==> src/rtl/mem_access_stage_if.sv <==
// Data-memory request/acknowledge bus between the MEM stage (master)
// and the data memory (slave).
interface mem_access_stage_if;
    logic        dmem_req;
    logic        dmem_we;
    logic [31:0] dmem_addr;
    logic [31:0] dmem_wdata;
    logic [31:0] dmem_rdata;
    logic        dmem_ack;

    modport master (
        output dmem_req, dmem_we, dmem_addr, dmem_wdata,
        input  dmem_rdata, dmem_ack
    );

    modport slave (
        input  dmem_req, dmem_we, dmem_addr, dmem_wdata,
        output dmem_rdata, dmem_ack
    );
endinterface

==> src/rtl/mem_access_stage.sv <==
// MIPS MEM stage: runs req/ack data-memory transactions for loads/stores,
// stalls the front of the pipe while a transaction is outstanding, fills
// MEM/WB (with bubbles while waiting) and flags misaligned/timed-out accesses.
module mem_access_stage #(
    parameter int TIMEOUT = 16          // legal range 2..255
) (
    input  logic                      clk,
    input  logic                      rst_n,
    input  logic                      wb_en_in,
    input  logic                      mem_r_en_in,
    input  logic                      mem_w_en_in,
    input  logic [31:0]               pc_in,
    input  logic [31:0]               alu_res_in,
    input  logic [31:0]               st_val_in,
    input  logic [4:0]                dest_in,
    mem_access_stage_if.master        dmem,
    output logic                      stall,
    output logic                      wb_en_out,
    output logic                      mem_r_en_out,
    output logic [31:0]               pc_out,
    output logic [31:0]               alu_res_out,
    output logic [31:0]               mem_data_out,
    output logic [4:0]                dest_out,
    output logic                      misalign_err,
    output logic                      bus_err
);

    typedef enum logic [0:0] {
        S_IDLE   = 1'b0,
        S_ACCESS = 1'b1
    } state_t;

    localparam logic [7:0] CNT_LAST = 8'(TIMEOUT - 1);

    state_t      state_q;
    logic [7:0]  cnt_q;
    logic        req_q;
    logic        we_q;
    logic [31:0] addr_q;
    logic [31:0] wdata_q;
    logic        wb_q;
    logic        mr_q;
    logic [31:0] pc_q;
    logic [31:0] alu_q;
    logic [31:0] data_q;
    logic [4:0]  dest_q;
    logic        misalign_q;
    logic        buserr_q;

    logic mem_op;
    logic mis;
    logic go_access;
    logic last_wait;

    assign mem_op    = mem_r_en_in | mem_w_en_in;
    assign mis       = mem_op & (alu_res_in[1:0] != 2'b00);
    assign go_access = mem_op & ~mis;
    assign last_wait = (cnt_q == CNT_LAST);

    // Stall is purely a function of state, EX/MEM inputs and ack; it is
    // held low while reset is asserted so the front end never freezes then.
    assign stall = rst_n & ((state_q == S_IDLE) ? go_access
                                                : (~dmem.dmem_ack & ~last_wait));

    // Single FSM: bus request/address/data registers, wait counter, MEM/WB
    // payload and error pulses all update together on each edge.
    always_ff @(posedge clk or negedge rst_n) begin
        if (!rst_n) begin
            state_q    <= S_IDLE;
            cnt_q      <= 8'd0;
            req_q      <= 1'b0;
            we_q       <= 1'b0;
            addr_q     <= 32'd0;
            wdata_q    <= 32'd0;
            wb_q       <= 1'b0;
            mr_q       <= 1'b0;
            pc_q       <= 32'd0;
            alu_q      <= 32'd0;
            data_q     <= 32'd0;
            dest_q     <= 5'd0;
            misalign_q <= 1'b0;
            buserr_q   <= 1'b0;
        end else begin
            // Default MEM/WB load: payload passes, control cleared, no pulses.
            misalign_q <= 1'b0;
            buserr_q   <= 1'b0;
            pc_q       <= pc_in;
            alu_q      <= alu_res_in;
            dest_q     <= dest_in;
            wb_q       <= 1'b0;
            mr_q       <= 1'b0;
            data_q     <= 32'd0;
            case (state_q)
                S_IDLE: begin
                    if (!mem_op) begin
                        wb_q <= wb_en_in;
                    end else if (mis) begin
                        misalign_q <= 1'b1;
                    end else begin
                        pc_q    <= 32'd0;
                        alu_q   <= 32'd0;
                        dest_q  <= 5'd0;
                        req_q   <= 1'b1;
                        we_q    <= mem_w_en_in & ~mem_r_en_in;
                        addr_q  <= {alu_res_in[31:2], 2'b00};
                        wdata_q <= st_val_in;
                        cnt_q   <= 8'd0;
                        state_q <= S_ACCESS;
                    end
                end
                S_ACCESS: begin
                    // Ack takes precedence over an expiring timeout.
                    if (dmem.dmem_ack) begin
                        wb_q    <= wb_en_in;
                        mr_q    <= mem_r_en_in;
                        data_q  <= mem_r_en_in ? dmem.dmem_rdata : 32'd0;
                        req_q   <= 1'b0;
                        state_q <= S_IDLE;
                    end else if (last_wait) begin
                        buserr_q <= 1'b1;
                        req_q    <= 1'b0;
                        state_q  <= S_IDLE;
                    end else begin
                        pc_q   <= 32'd0;
                        alu_q  <= 32'd0;
                        dest_q <= 5'd0;
                        cnt_q  <= (cnt_q != 8'hFF) ? cnt_q + 8'd1 : cnt_q;
                    end
                end
                default: state_q <= S_IDLE;
            endcase
        end
    end

    assign dmem.dmem_req   = req_q;
    assign dmem.dmem_we    = we_q;
    assign dmem.dmem_addr  = addr_q;
    assign dmem.dmem_wdata = wdata_q;

    assign wb_en_out    = wb_q;
    assign mem_r_en_out = mr_q;
    assign pc_out       = pc_q;
    assign alu_res_out  = alu_q;
    assign mem_data_out = data_q;
    assign dest_out     = dest_q;
    assign misalign_err = misalign_q;
    assign bus_err      = buserr_q;

endmodule
==> src/flat_wrapper.sv <==
// flat-port wrapper written by rule: the top's interface ports become plain ports
module mem_access_stage_flat 
#(
    parameter int TIMEOUT = 16                               
)
  (clk, rst_n, wb_en_in, mem_r_en_in, mem_w_en_in, pc_in, alu_res_in, st_val_in, dest_in, stall, wb_en_out, mem_r_en_out, pc_out, alu_res_out, mem_data_out, dest_out, misalign_err, bus_err, dmem_dmem_req, dmem_dmem_we, dmem_dmem_addr, dmem_dmem_wdata, dmem_dmem_rdata, dmem_dmem_ack);
  mem_access_stage_if dmem_i ();
  input  logic clk;
  input  logic rst_n;
  input  logic wb_en_in;
  input  logic mem_r_en_in;
  input  logic mem_w_en_in;
  input  logic [31:0] pc_in;
  input  logic [31:0] alu_res_in;
  input  logic [31:0] st_val_in;
  input  logic [4:0] dest_in;
  output logic stall;
  output logic wb_en_out;
  output logic mem_r_en_out;
  output logic [31:0] pc_out;
  output logic [31:0] alu_res_out;
  output logic [31:0] mem_data_out;
  output logic [4:0] dest_out;
  output logic misalign_err;
  output logic bus_err;
  output wire logic [$bits(dmem_i.dmem_req)-1:0] dmem_dmem_req;
  output wire logic [$bits(dmem_i.dmem_we)-1:0] dmem_dmem_we;
  output wire logic [$bits(dmem_i.dmem_addr)-1:0] dmem_dmem_addr;
  output wire logic [$bits(dmem_i.dmem_wdata)-1:0] dmem_dmem_wdata;
  input wire logic [$bits(dmem_i.dmem_rdata)-1:0] dmem_dmem_rdata;
  input wire logic [$bits(dmem_i.dmem_ack)-1:0] dmem_dmem_ack;
  assign dmem_dmem_req = dmem_i.dmem_req;
  assign dmem_dmem_we = dmem_i.dmem_we;
  assign dmem_dmem_addr = dmem_i.dmem_addr;
  assign dmem_dmem_wdata = dmem_i.dmem_wdata;
  assign dmem_i.dmem_rdata = dmem_dmem_rdata;
  assign dmem_i.dmem_ack = dmem_dmem_ack;
  mem_access_stage #(.TIMEOUT(TIMEOUT)) u_core (.clk(clk), .rst_n(rst_n), .wb_en_in(wb_en_in), .mem_r_en_in(mem_r_en_in), .mem_w_en_in(mem_w_en_in), .pc_in(pc_in), .alu_res_in(alu_res_in), .st_val_in(st_val_in), .dest_in(dest_in), .dmem(dmem_i), .stall(stall), .wb_en_out(wb_en_out), .mem_r_en_out(mem_r_en_out), .pc_out(pc_out), .alu_res_out(alu_res_out), .mem_data_out(mem_data_out), .dest_out(dest_out), .misalign_err(misalign_err), .bus_err(bus_err));
endmodule
==> config.mk <==
export PLATFORM = ihp-sg13g2
export DESIGN_NAME = mem_access_stage_flat
export DESIGN_NICKNAME = d
export VERILOG_FILES = /design/src/rtl/mem_access_stage_if.sv /design/src/rtl/mem_access_stage.sv /design/src/flat_wrapper.sv
export SDC_FILE = /design/constraint.sdc
export NUM_CORES = 1
export LEC_CHECK = 0
export ABC_AREA = 1
export BUFFER_PORTS_ARGS = -buffer_cell sg13g2_buf_2
export CAP_MARGIN = 5
export CORE_ASPECT_RATIO = 1.1
export CORE_MARGIN = 22
export CORE_UTILIZATION = 50
export DETAILED_ROUTE_END_ITERATION = 10
export GPL_TIMING_DRIVEN = 0
export PLACE_DENSITY = 0.9
export SLEW_MARGIN = 20
export SYNTH_ARGS = -nofsm -noshare
export SYNTH_HDL_FRONTEND = slang
export SYNTH_SLANG_ARGS = --single-unit
==> constraint.sdc <==
create_clock -name clk -period 1.5 [get_ports clk]
set_input_delay 0.075 -clock clk [delete_from_list [all_inputs] [get_ports clk]]
set_output_delay 0.075 -clock clk [all_outputs]
set_load 0.05 [all_outputs]
# ---- After elaboration in Yosys (flattened, before gate mapping)
# Cells that the tools add are included.
# W data, S select, Z words.
dict set report word_totals {
  ff_bits 178
  output_inout_bits 172
  wordCells 84
}
dict set report op_classes {
  n_addsub 1
  eq_ne 8
  n_mux 46
  bitwise_logic 11
  reduce_logical 4
}
# operator count
set op_table {}
lappend op_table {{$mux W32} 11}
lappend op_table {{$pmux W32 S2} 2}
lappend op_table {{$mux W8} 5}
lappend op_table {{$mux W5} 4}
lappend op_table {{$mux W1} 19}
lappend op_table {{$pmux W8 S2} 1}
lappend op_table {{$pmux W5 S2} 1}
lappend op_table {{$add A8 B1 Y8 const B} 1}
lappend op_table {{$eq A8 B4 Y1 const B} 1}
lappend op_table {{$ne A2 B2 Y1 const B} 4}
lappend op_table {{$ne A8 B8 Y1 const B} 1}
lappend op_table {{$pmux W1 S2} 3}
lappend op_table {{$reduce_and A3 Y1} 2}
lappend op_table {{$and A1 B1 Y1} 5}
lappend op_table {{$not A1 Y1} 5}
lappend op_table {{$reduce_and A5 Y1} 1}
lappend op_table {{$ne A3 B3 Y1 const B} 1}
lappend op_table {{$ne A2 B1 Y1 const B} 1}
lappend op_table {{$reduce_bool A2 Y1} 1}
lappend op_table {{$or A1 B1 Y1} 1}

# ---- Longest topological paths before layout
# Gate-level depths: netlist of run 1.
dict set report depth {
  word_depth 6
  depth_mapped 9
  depth_no_buf 9
}

# ---- Least setup slack after synthesis of run 1
# Ideal clock, no wire load.
dict set report synth_timing {
  path_type {flip-flop to output port}
  from {register u_core.cnt_q[0]}
  to {output stall}
  arrival_time_ns 0.932
  required_ns 1.425
  setup_slack_ns 0.493
  stages_incl_launch_ff 9
  path_buffers 2
  cell_sequence {dfrbpq_1 nand3_1 nor2_2 nand2_2 nand2_2 nand2_2 buf_4 buf_8 and2_1}
}
dict set report synth_between {
  elab_chain_len 5
}
# element line
set synth_rtl {}
lappend synth_rtl {{start: declaration} mem_access_stage.sv:36} ;# logic [7:0] cnt_q;
lappend synth_rtl {{start signal: assignment} mem_access_stage.sv:127} ;# cnt_q <= (cnt_q != 8'hFF) ? cnt_q + 8'd1 : cnt_q;
lappend synth_rtl {{$eq A8 B4 Y1} mem_access_stage.sv:58} ;# assign last_wait = (cnt_q == CNT_LAST);
lappend synth_rtl {{$not A1 Y1} mem_access_stage.sv:63} ;# : (~dmem.dmem_ack & ~last_wait));
lappend synth_rtl {{$and A1 B1 Y1} mem_access_stage.sv:63}
lappend synth_rtl {{$mux W1} mem_access_stage.sv:62} ;# assign stall = rst_n & ((state_q == S_IDLE) ? go_access
lappend synth_rtl {{$and A1 B1 Y1} mem_access_stage.sv:62}
lappend synth_rtl {{end: declaration} flat_wrapper.sv:17} ;# output logic stall;
# No other way between the ends.

# ---- Worst setup path in the final report of run 1
dict set report layout_timing {
  from {register u_core.cnt_q[2]}
  to {output stall}
}
# The elaborated chain is that of the path after synthesis.

==> results of run 1 <==
[critical path, cell delays in order, from the launching register on]
cell	delay (ps)
dfrbpq_1	190
nand3_1	120
nor2_2	70
buf_1	80
nand2_2	70
nand2_2	50
nand2_2	60
buf_8	90
buf_16	70
and2_2	90
buf_8	90
[per-layer routing]
metal / GRT usage [%] / up-vias / wire [um]
Metal1: - / 2909 / -
Metal2: 37.8 / 3137 / 22300
Metal3: 19.2 / 357 / 16200
Metal4: 0.440 / 11 / 2320
Metal5: 0 / - / 90
[Yosys cell counts]
cell type,n,area [um2]
dfrbpq_1,178,8720
nor2b_1,74,671
nand2_1,48,348
inv_1,43,234
nor2_1,38,276
mux2_1,32,581
o21ai_1,30,272
buf_2,16,145
nand3_1,8,72.6
nor3_1,8,72.6
buf_1,5,36.3
nand2_2,5,54.4
nor2_2,4,43.5
a21oi_1,2,18.1
a22oi_1,2,21.7
buf_8,2,47.2
and2_1,1,9.07
buf_4,1,14.5
inv_2,1,7.26
nand4_1,1,10.9
nor3_2,1,16.3
nor4_1,1,10.9
tielo,1,7.26
[power groups by stage]
stage / registers [W] / clock network, W / logic, W
global placement: 0.00733 / 0 / 0.00207
finish: 0.00731 / 0.00482 / 0.00250
CTS: 0.00728 / 0.00475 / 0.00241
detailed placement: 0.00732 / 0 / 0.00215
floorplan: 0.00823 / 0 / 0.000377
global route: 0.00734 / 0.00503 / 0.00260
[worst max path at each step]
stage                           startpoint                                     to  slack (ps)  cells past startpoint
2_1_floorplan  u_core.cnt_q[0]$_DFFE_PN0P_                                  stall         490                      8
3_3_place_gp                         rst_n  u_core.dmem.dmem_wdata[9]$_DFFE_PN0P_        -900                      1
3_5_place_dp   u_core.cnt_q[0]$_DFFE_PN0P_       u_core.alu_res_out[20]$_DFF_PN0_         -30                     11
4_1_cts        u_core.cnt_q[0]$_DFFE_PN0P_                                  stall          -4                     10
5_1_grt        u_core.cnt_q[1]$_DFFE_PN0P_                                  stall         -50                     10
6_report       u_core.cnt_q[2]$_DFFE_PN0P_                                  stall          60                     10
[sequential cells by signal, indices dropped and copies added (netlist names), 5 cells and up]
name / flops
u_core.alu_res_out: 32
u_core.cnt_q: 8
u_core.dest_out: 5
u_core.dmem.dmem_addr: 30
u_core.dmem.dmem_wdata: 32
u_core.mem_data_out: 32
u_core.pc_out: 32
[area by class of cell]
type | count | share of cell area, %
plain buffers | 23 | 1.20
clock buffers | 49 | 7.89
clock inverters | 14 | 0.400
inverters | 44 | 1.27
multi-input cells | 255 | 13.1
flip-flops and latches | 178 | 45.7
tie cells | 2 | 0.0761
repair buffers | 532 | 30.3
[timing repair]
item	CTS	global route
hold endpoints to repair	169	0
endpoints found under the setup margin	9	21
setup buffers	17	14
gates resized for setup	8	8
hold buffers	143	0
cloned	0	0
pin swaps	4	3
[per-stage QoR]
| step | power (W) | std cells |
|---|---|---|
| after detailed placement | 0.00946 | 865 |
| final | 0.0146 | 1097 |
| after CTS | 0.0144 | 1087 |
| after floorplan | 0.00861 | 503 |
| after global placement | 0.00940 | 811 |
| after global routing | 0.0150 | 1097 |
[cells by family (layout without fill, tap and decap cells)]
family / Yosys count / after routing / synth area share, %
flip-flops: 178 / 178 / 74.6
other: 1 / 2 / 0.0621
AND/OR/NAND/NOR: 189 / 189 / 13.6
multiplexers: 32 / 32 / 4.97
AO/OA/AOI/OAI: 34 / 34 / 2.67
buffers and inverters: 68 / 662 / 4.14
==> flow_metrics.tcl, run 1 <==
set metrics [dict create \
    status "finished with violations" \
    rr_worst_depth 15 \
    drt_first_iter_violations 469 \
    io_buffers 308 \
    fmax_mhz 695 \
    cts_tree "done" \
    p_per_area_nw_per_um2 767 \
    final_cell_mix "buf_2, dfrbpq_1, dlygate4sd3_1" \
    fill_cells 699 \
    cts.sinks 178 \
    whs_ps 29.6 \
    grt_max_degree 17 \
    start_util_pct 50.6 \
    setup-tns-final_ps 0 \
    syn_inst 502 \
    final_area_um2 19100 \
    nWellTaps 0 \
    path_clk_slew_ps 30 \
    die_area_um2 38800 \
    seq_area_um2 8720 \
    fin_crit_sh_pct 95.9 \
    htreeDepth 5 \
    worst_slew_pin_slew_ps 287 \
    coreArea_um2 23100 \
    holdPathStages 4 \
    die_w_um 190 \
    drv_fanout 1 \
    rsz0062_at_grt "true" \
    final_common_cell "buf_2" \
    avgSynthCellArea_um2 23.3 \
    slew_violations 0 \
    path_max_fanout 7 \
    multi_input_area_um2 2510 \
    swShare_pct 23.6 \
    finalCriticalPeriod_ps 1440 \
    clockPowerShare_pct 32.9 \
    layout-area-overhead-vs-synth_pct 63.1 \
    ys.warnings.count 1 \
    drtPass1Iterations 4 \
    grt_pass1_wl_um 57800 \
    setup.worst_path.start_class "flip-flop" \
    crit-reg2reg-launch "u_core.cnt_q[2]$_DFFE_PN0P_" \
    antenna_left 0 \
    drc 0 \
    die_height_um 204 \
    final-setup-viol-count 0 \
    vias 6414 \
    cp.arrival_ps 1360 \
    worstSetupEndpointType "primary output" \
    critPathRequiredTime_ps 1420 \
    synth_area_um2 11700 \
    grt_overflow 0 \
    dp_slack_ps -25.7 \
    yosysSeqAreaShare_pct 74.6 \
    avgRoutedWirePerCell_um 37.3 \
    synth_cell_types 23 \
    ys_ff_latch 178 \
    hold_viol 0 \
    leakagePower_nw 473 \
    place_congestion 0.623 \
    peakVddDrop_uv 5820 \
    dp_hpwl_um 24300 \
    min_path_type "primary input to flip-flop" \
    gr-usage-all-layers_pct 13.8 \
    ios 311 \
    power_frac_comb_pct 17.1 \
    min_to "u_core.misalign_err$_DFF_PN0_" \
    path_class "flip-flop to primary output" \
    timing.final.ws_setup_ps 60.8 \
    postPlaceCellArea_um2 14900 \
    num_antenna_cells 0 \
    violations "fanout limit" \
    pwr-share-seq_pct 50.0 \
    antenna_found_initial 0 \
    cts_made_buffers 49 \
    drt-total-wl_um 40900 \
    fin_worst_skew_ps 9.10 \
    timing.rr.end "u_core.cnt_q[4]$_DFFE_PN0P_" \
    utilization_pct 82.6 \
    max_cap_viol_count 0 \
    switching_power_w 0.00346 \
    nets 1224 \
    vias_per_cell 5.85 \
    grt_pass1_vias 6401 \
    regToRegSetupSlack_ps 110 \
    drive_above_1_share_pct 36.1 \
    clockBufferDepth 3 \
    relSlewSlack_pct 88.6 \
    root_buffer "buf_8" \
    intPower_w 0.0112 \
    hold_start "mem_r_en_in" \
    clock_latency_ps 370 \
    row_count 42 \
]
Power figures use the tool's default switching activity.
==> run 2, diff against run 1 <==
--- a/config.mk
+++ b/config.mk
@@ -10,10 +10,10 @@
 export CAP_MARGIN = 5
 export CORE_ASPECT_RATIO = 1.1
 export CORE_MARGIN = 22
-export CORE_UTILIZATION = 50
+export CORE_UTILIZATION = 48
 export DETAILED_ROUTE_END_ITERATION = 10
 export GPL_TIMING_DRIVEN = 0
-export PLACE_DENSITY = 0.9
+export PLACE_DENSITY = 0.87
 export SLEW_MARGIN = 20
 export SYNTH_ARGS = -nofsm -noshare
 export SYNTH_HDL_FRONTEND = slang
==> constraint.sdc (replaced) <==
create_clock -name clk -period 1.62 [get_ports clk]
set_input_delay 0.081 -clock clk [delete_from_list [all_inputs] [get_ports clk]]
set_output_delay 0.081 -clock clk [all_outputs]
set_load 0.01 [all_outputs]
==> run 2 against run 1 <==
Compared with the run above: the flow still finishes with violations (fanout limit); via count down 6.0%; largest cell class unchanged; count of clock-buffer cells in the layout stayed put; critical endpoint unchanged; largest power group unchanged; power is 13% lower.
==> flow_metrics.tcl, run 2 (same netlist as run 1, synthesis figures left out) <==
set metrics [dict create \
    status "finished with violations" \
    violations "fanout limit" \
    grt_pass1_vias 6190 \
    grt_max_degree 17 \
    cts.sinks 178 \
    num_antenna_cells 0 \
    vias_per_cell 5.63 \
    timing.rr.end "u_core.dmem.dmem_addr[4]$_DFFE_PN0P_" \
    min_path_type "primary input to async pin" \
    ios 311 \
    placed_cells 863 \
    crit-reg2reg-launch "u_core.state_q$_DFF_PN0_" \
    cts_tree "done" \
    grtUsagemetal2_pct 34.5 \
    grt-busiest-layer "Metal2" \
    coreArea_um2 24100 \
    finalPower_w 0.0127 \
    final_common_cell "buf_2" \
    slew_violations 0 \
    cts_made_buffers 49 \
    antenna_found_initial 0 \
    timing.final.ws_setup_ps 94.3 \
    die_height_um 208 \
    critPathRequiredTime_ps 1540 \
    max_cap_viol_count 0 \
    fin_crit_sh_pct 94.2 \
    leakagePower_nw 549 \
    peakVddDrop_uv 9120 \
    die_w_um 193 \
    antenna_left 0 \
    drv_fanout 1 \
    final-setup-viol-count 0 \
    start_util_pct 48.5 \
    fin_worst_skew_ps 10.3 \
    fmax_mhz 655 \
    io_buffers 308 \
    drtPass1Iterations 5 \
    dp_hpwl_um 24000 \
    nWellTaps 0 \
    drt_first_iter_violations 411 \
    postPlaceCellArea_um2 14900 \
    gr-usage-all-layers_pct 12.7 \
    dp_slack_ps 25.3 \
    setup.worst_path.start_class "flip-flop" \
    finalNonFillerCells 1070 \
    nets 1197 \
    rr_worst_depth 7 \
    hold_viol 0 \
    grt_use_metal3_pct 18.0 \
    place_congestion 0.612 \
    drc 0 \
    vias 6026 \
    worstSetupEndpointType "primary output" \
    fill_cells 807 \
    cp.arrival_ps 1440 \
    path_clk_slew_ps 30 \
    use_metal4_pct 0.419 \
    grt_overflow 0 \
    root_buffer "buf_8" \
    drive_above_1_share_pct 36.9 \
    row_count 43 \
    regToRegSetupSlack_ps 240 \
    path_class "flip-flop to primary output" \
    utilization_pct 77.9 \
    finalCriticalPeriod_ps 1530 \
    relSlewSlack_pct 88.7 \
    clock_latency_ps 370 \
    htreeDepth 5 \
    final_cell_mix "buf_2, dfrbpq_1, dlygate4sd3_1" \
    worst_slew_pin_slew_ps 283 \
    drt-total-wl_um 38800 \
    grt_pass1_wl_um 54600 \
    path_max_fanout 8 \
    final_area_um2 18800 \
    avgRoutedWirePerCell_um 36.2 \
    p_per_area_nw_per_um2 675 \
    clockBufferDepth 3 \
    layout-area-overhead-vs-synth_pct 60.7 \
    die_area_um2 40000 \
]
run 2: stage by stage:
step           TNS, ps  hold WS (ps)
2_1_floorplan        0           169
3_3_place_gp   -133750           233
3_5_place_dp         0           234
4_1_cts              0           121
5_1_grt          -13.8           128
6_report             0           115
run 2: routing by layer:
metal | vias to the layer above | routed length [um]
Metal4 | 0 | 1340
Metal3 | 200 | 16000
Metal2 | 2967 | 21500
Metal1 | 2859 | -
Metal5 | - | 0
run 2: cell type report:
type                            count  area [um2]  share of cell area, %
Sequential cell                   178        8730                   46.5
Buffer                             24         252                   1.34
Clock buffer                       49        1500                   8.01
Tie cell                            2        14.5                 0.0773
Inverter                           44         241                   1.28
Clock inverter                     14        76.2                  0.406
Timing Repair Buffer              504        5490                   29.2
Multi-Input combinational cell    255        2490                   13.2
run 2: repair_timing:
item	CTS	global route
setup buffers	1	4
pin swaps	1	3
hold buffers	139	0
resized for setup	3	7
hold endpoints to repair	169	0
setup endpoints to repair	1	5
run 2: report_power, final:
group / total (W) / switching [W] / internal [W]
clock: 0.00444 / 0.00148 / 0.00296
sequential: 0.00676 / 0.000178 / 0.00658
combinational: 0.00149 / 0.000715 / 0.000776
run 2: worst max path at each step:
stage / from / end / slack [ps]
CTS: u_core.cnt_q[0]$_DFFE_PN0P_ / stall / 20
floorplan: u_core.cnt_q[0]$_DFFE_PN0P_ / u_core.alu_res_out[13]$_DFF_PN0_ / 620
detailed placement: u_core.state_q$_DFF_PN0_ / u_core.alu_res_out[18]$_DFF_PN0_ / 30
finish: u_core.cnt_q[1]$_DFFE_PN0P_ / stall / 90
global placement: rst_n / u_core.dmem.dmem_wdata[3]$_DFFE_PN0P_ / -820
global route: u_core.cnt_q[1]$_DFFE_PN0P_ / stall / -10
run 2: worst max-delay path, stage by stage, from the launching register on:
cell,delay [ps]
dfrbpq_2,200
nand3_1,130
nor2_2,110
nand2_2,80
nand2_2,70
nand2_2,60
buf_8,90
buf_8,80
buf_4,90
and2_1,80
buf_2,80
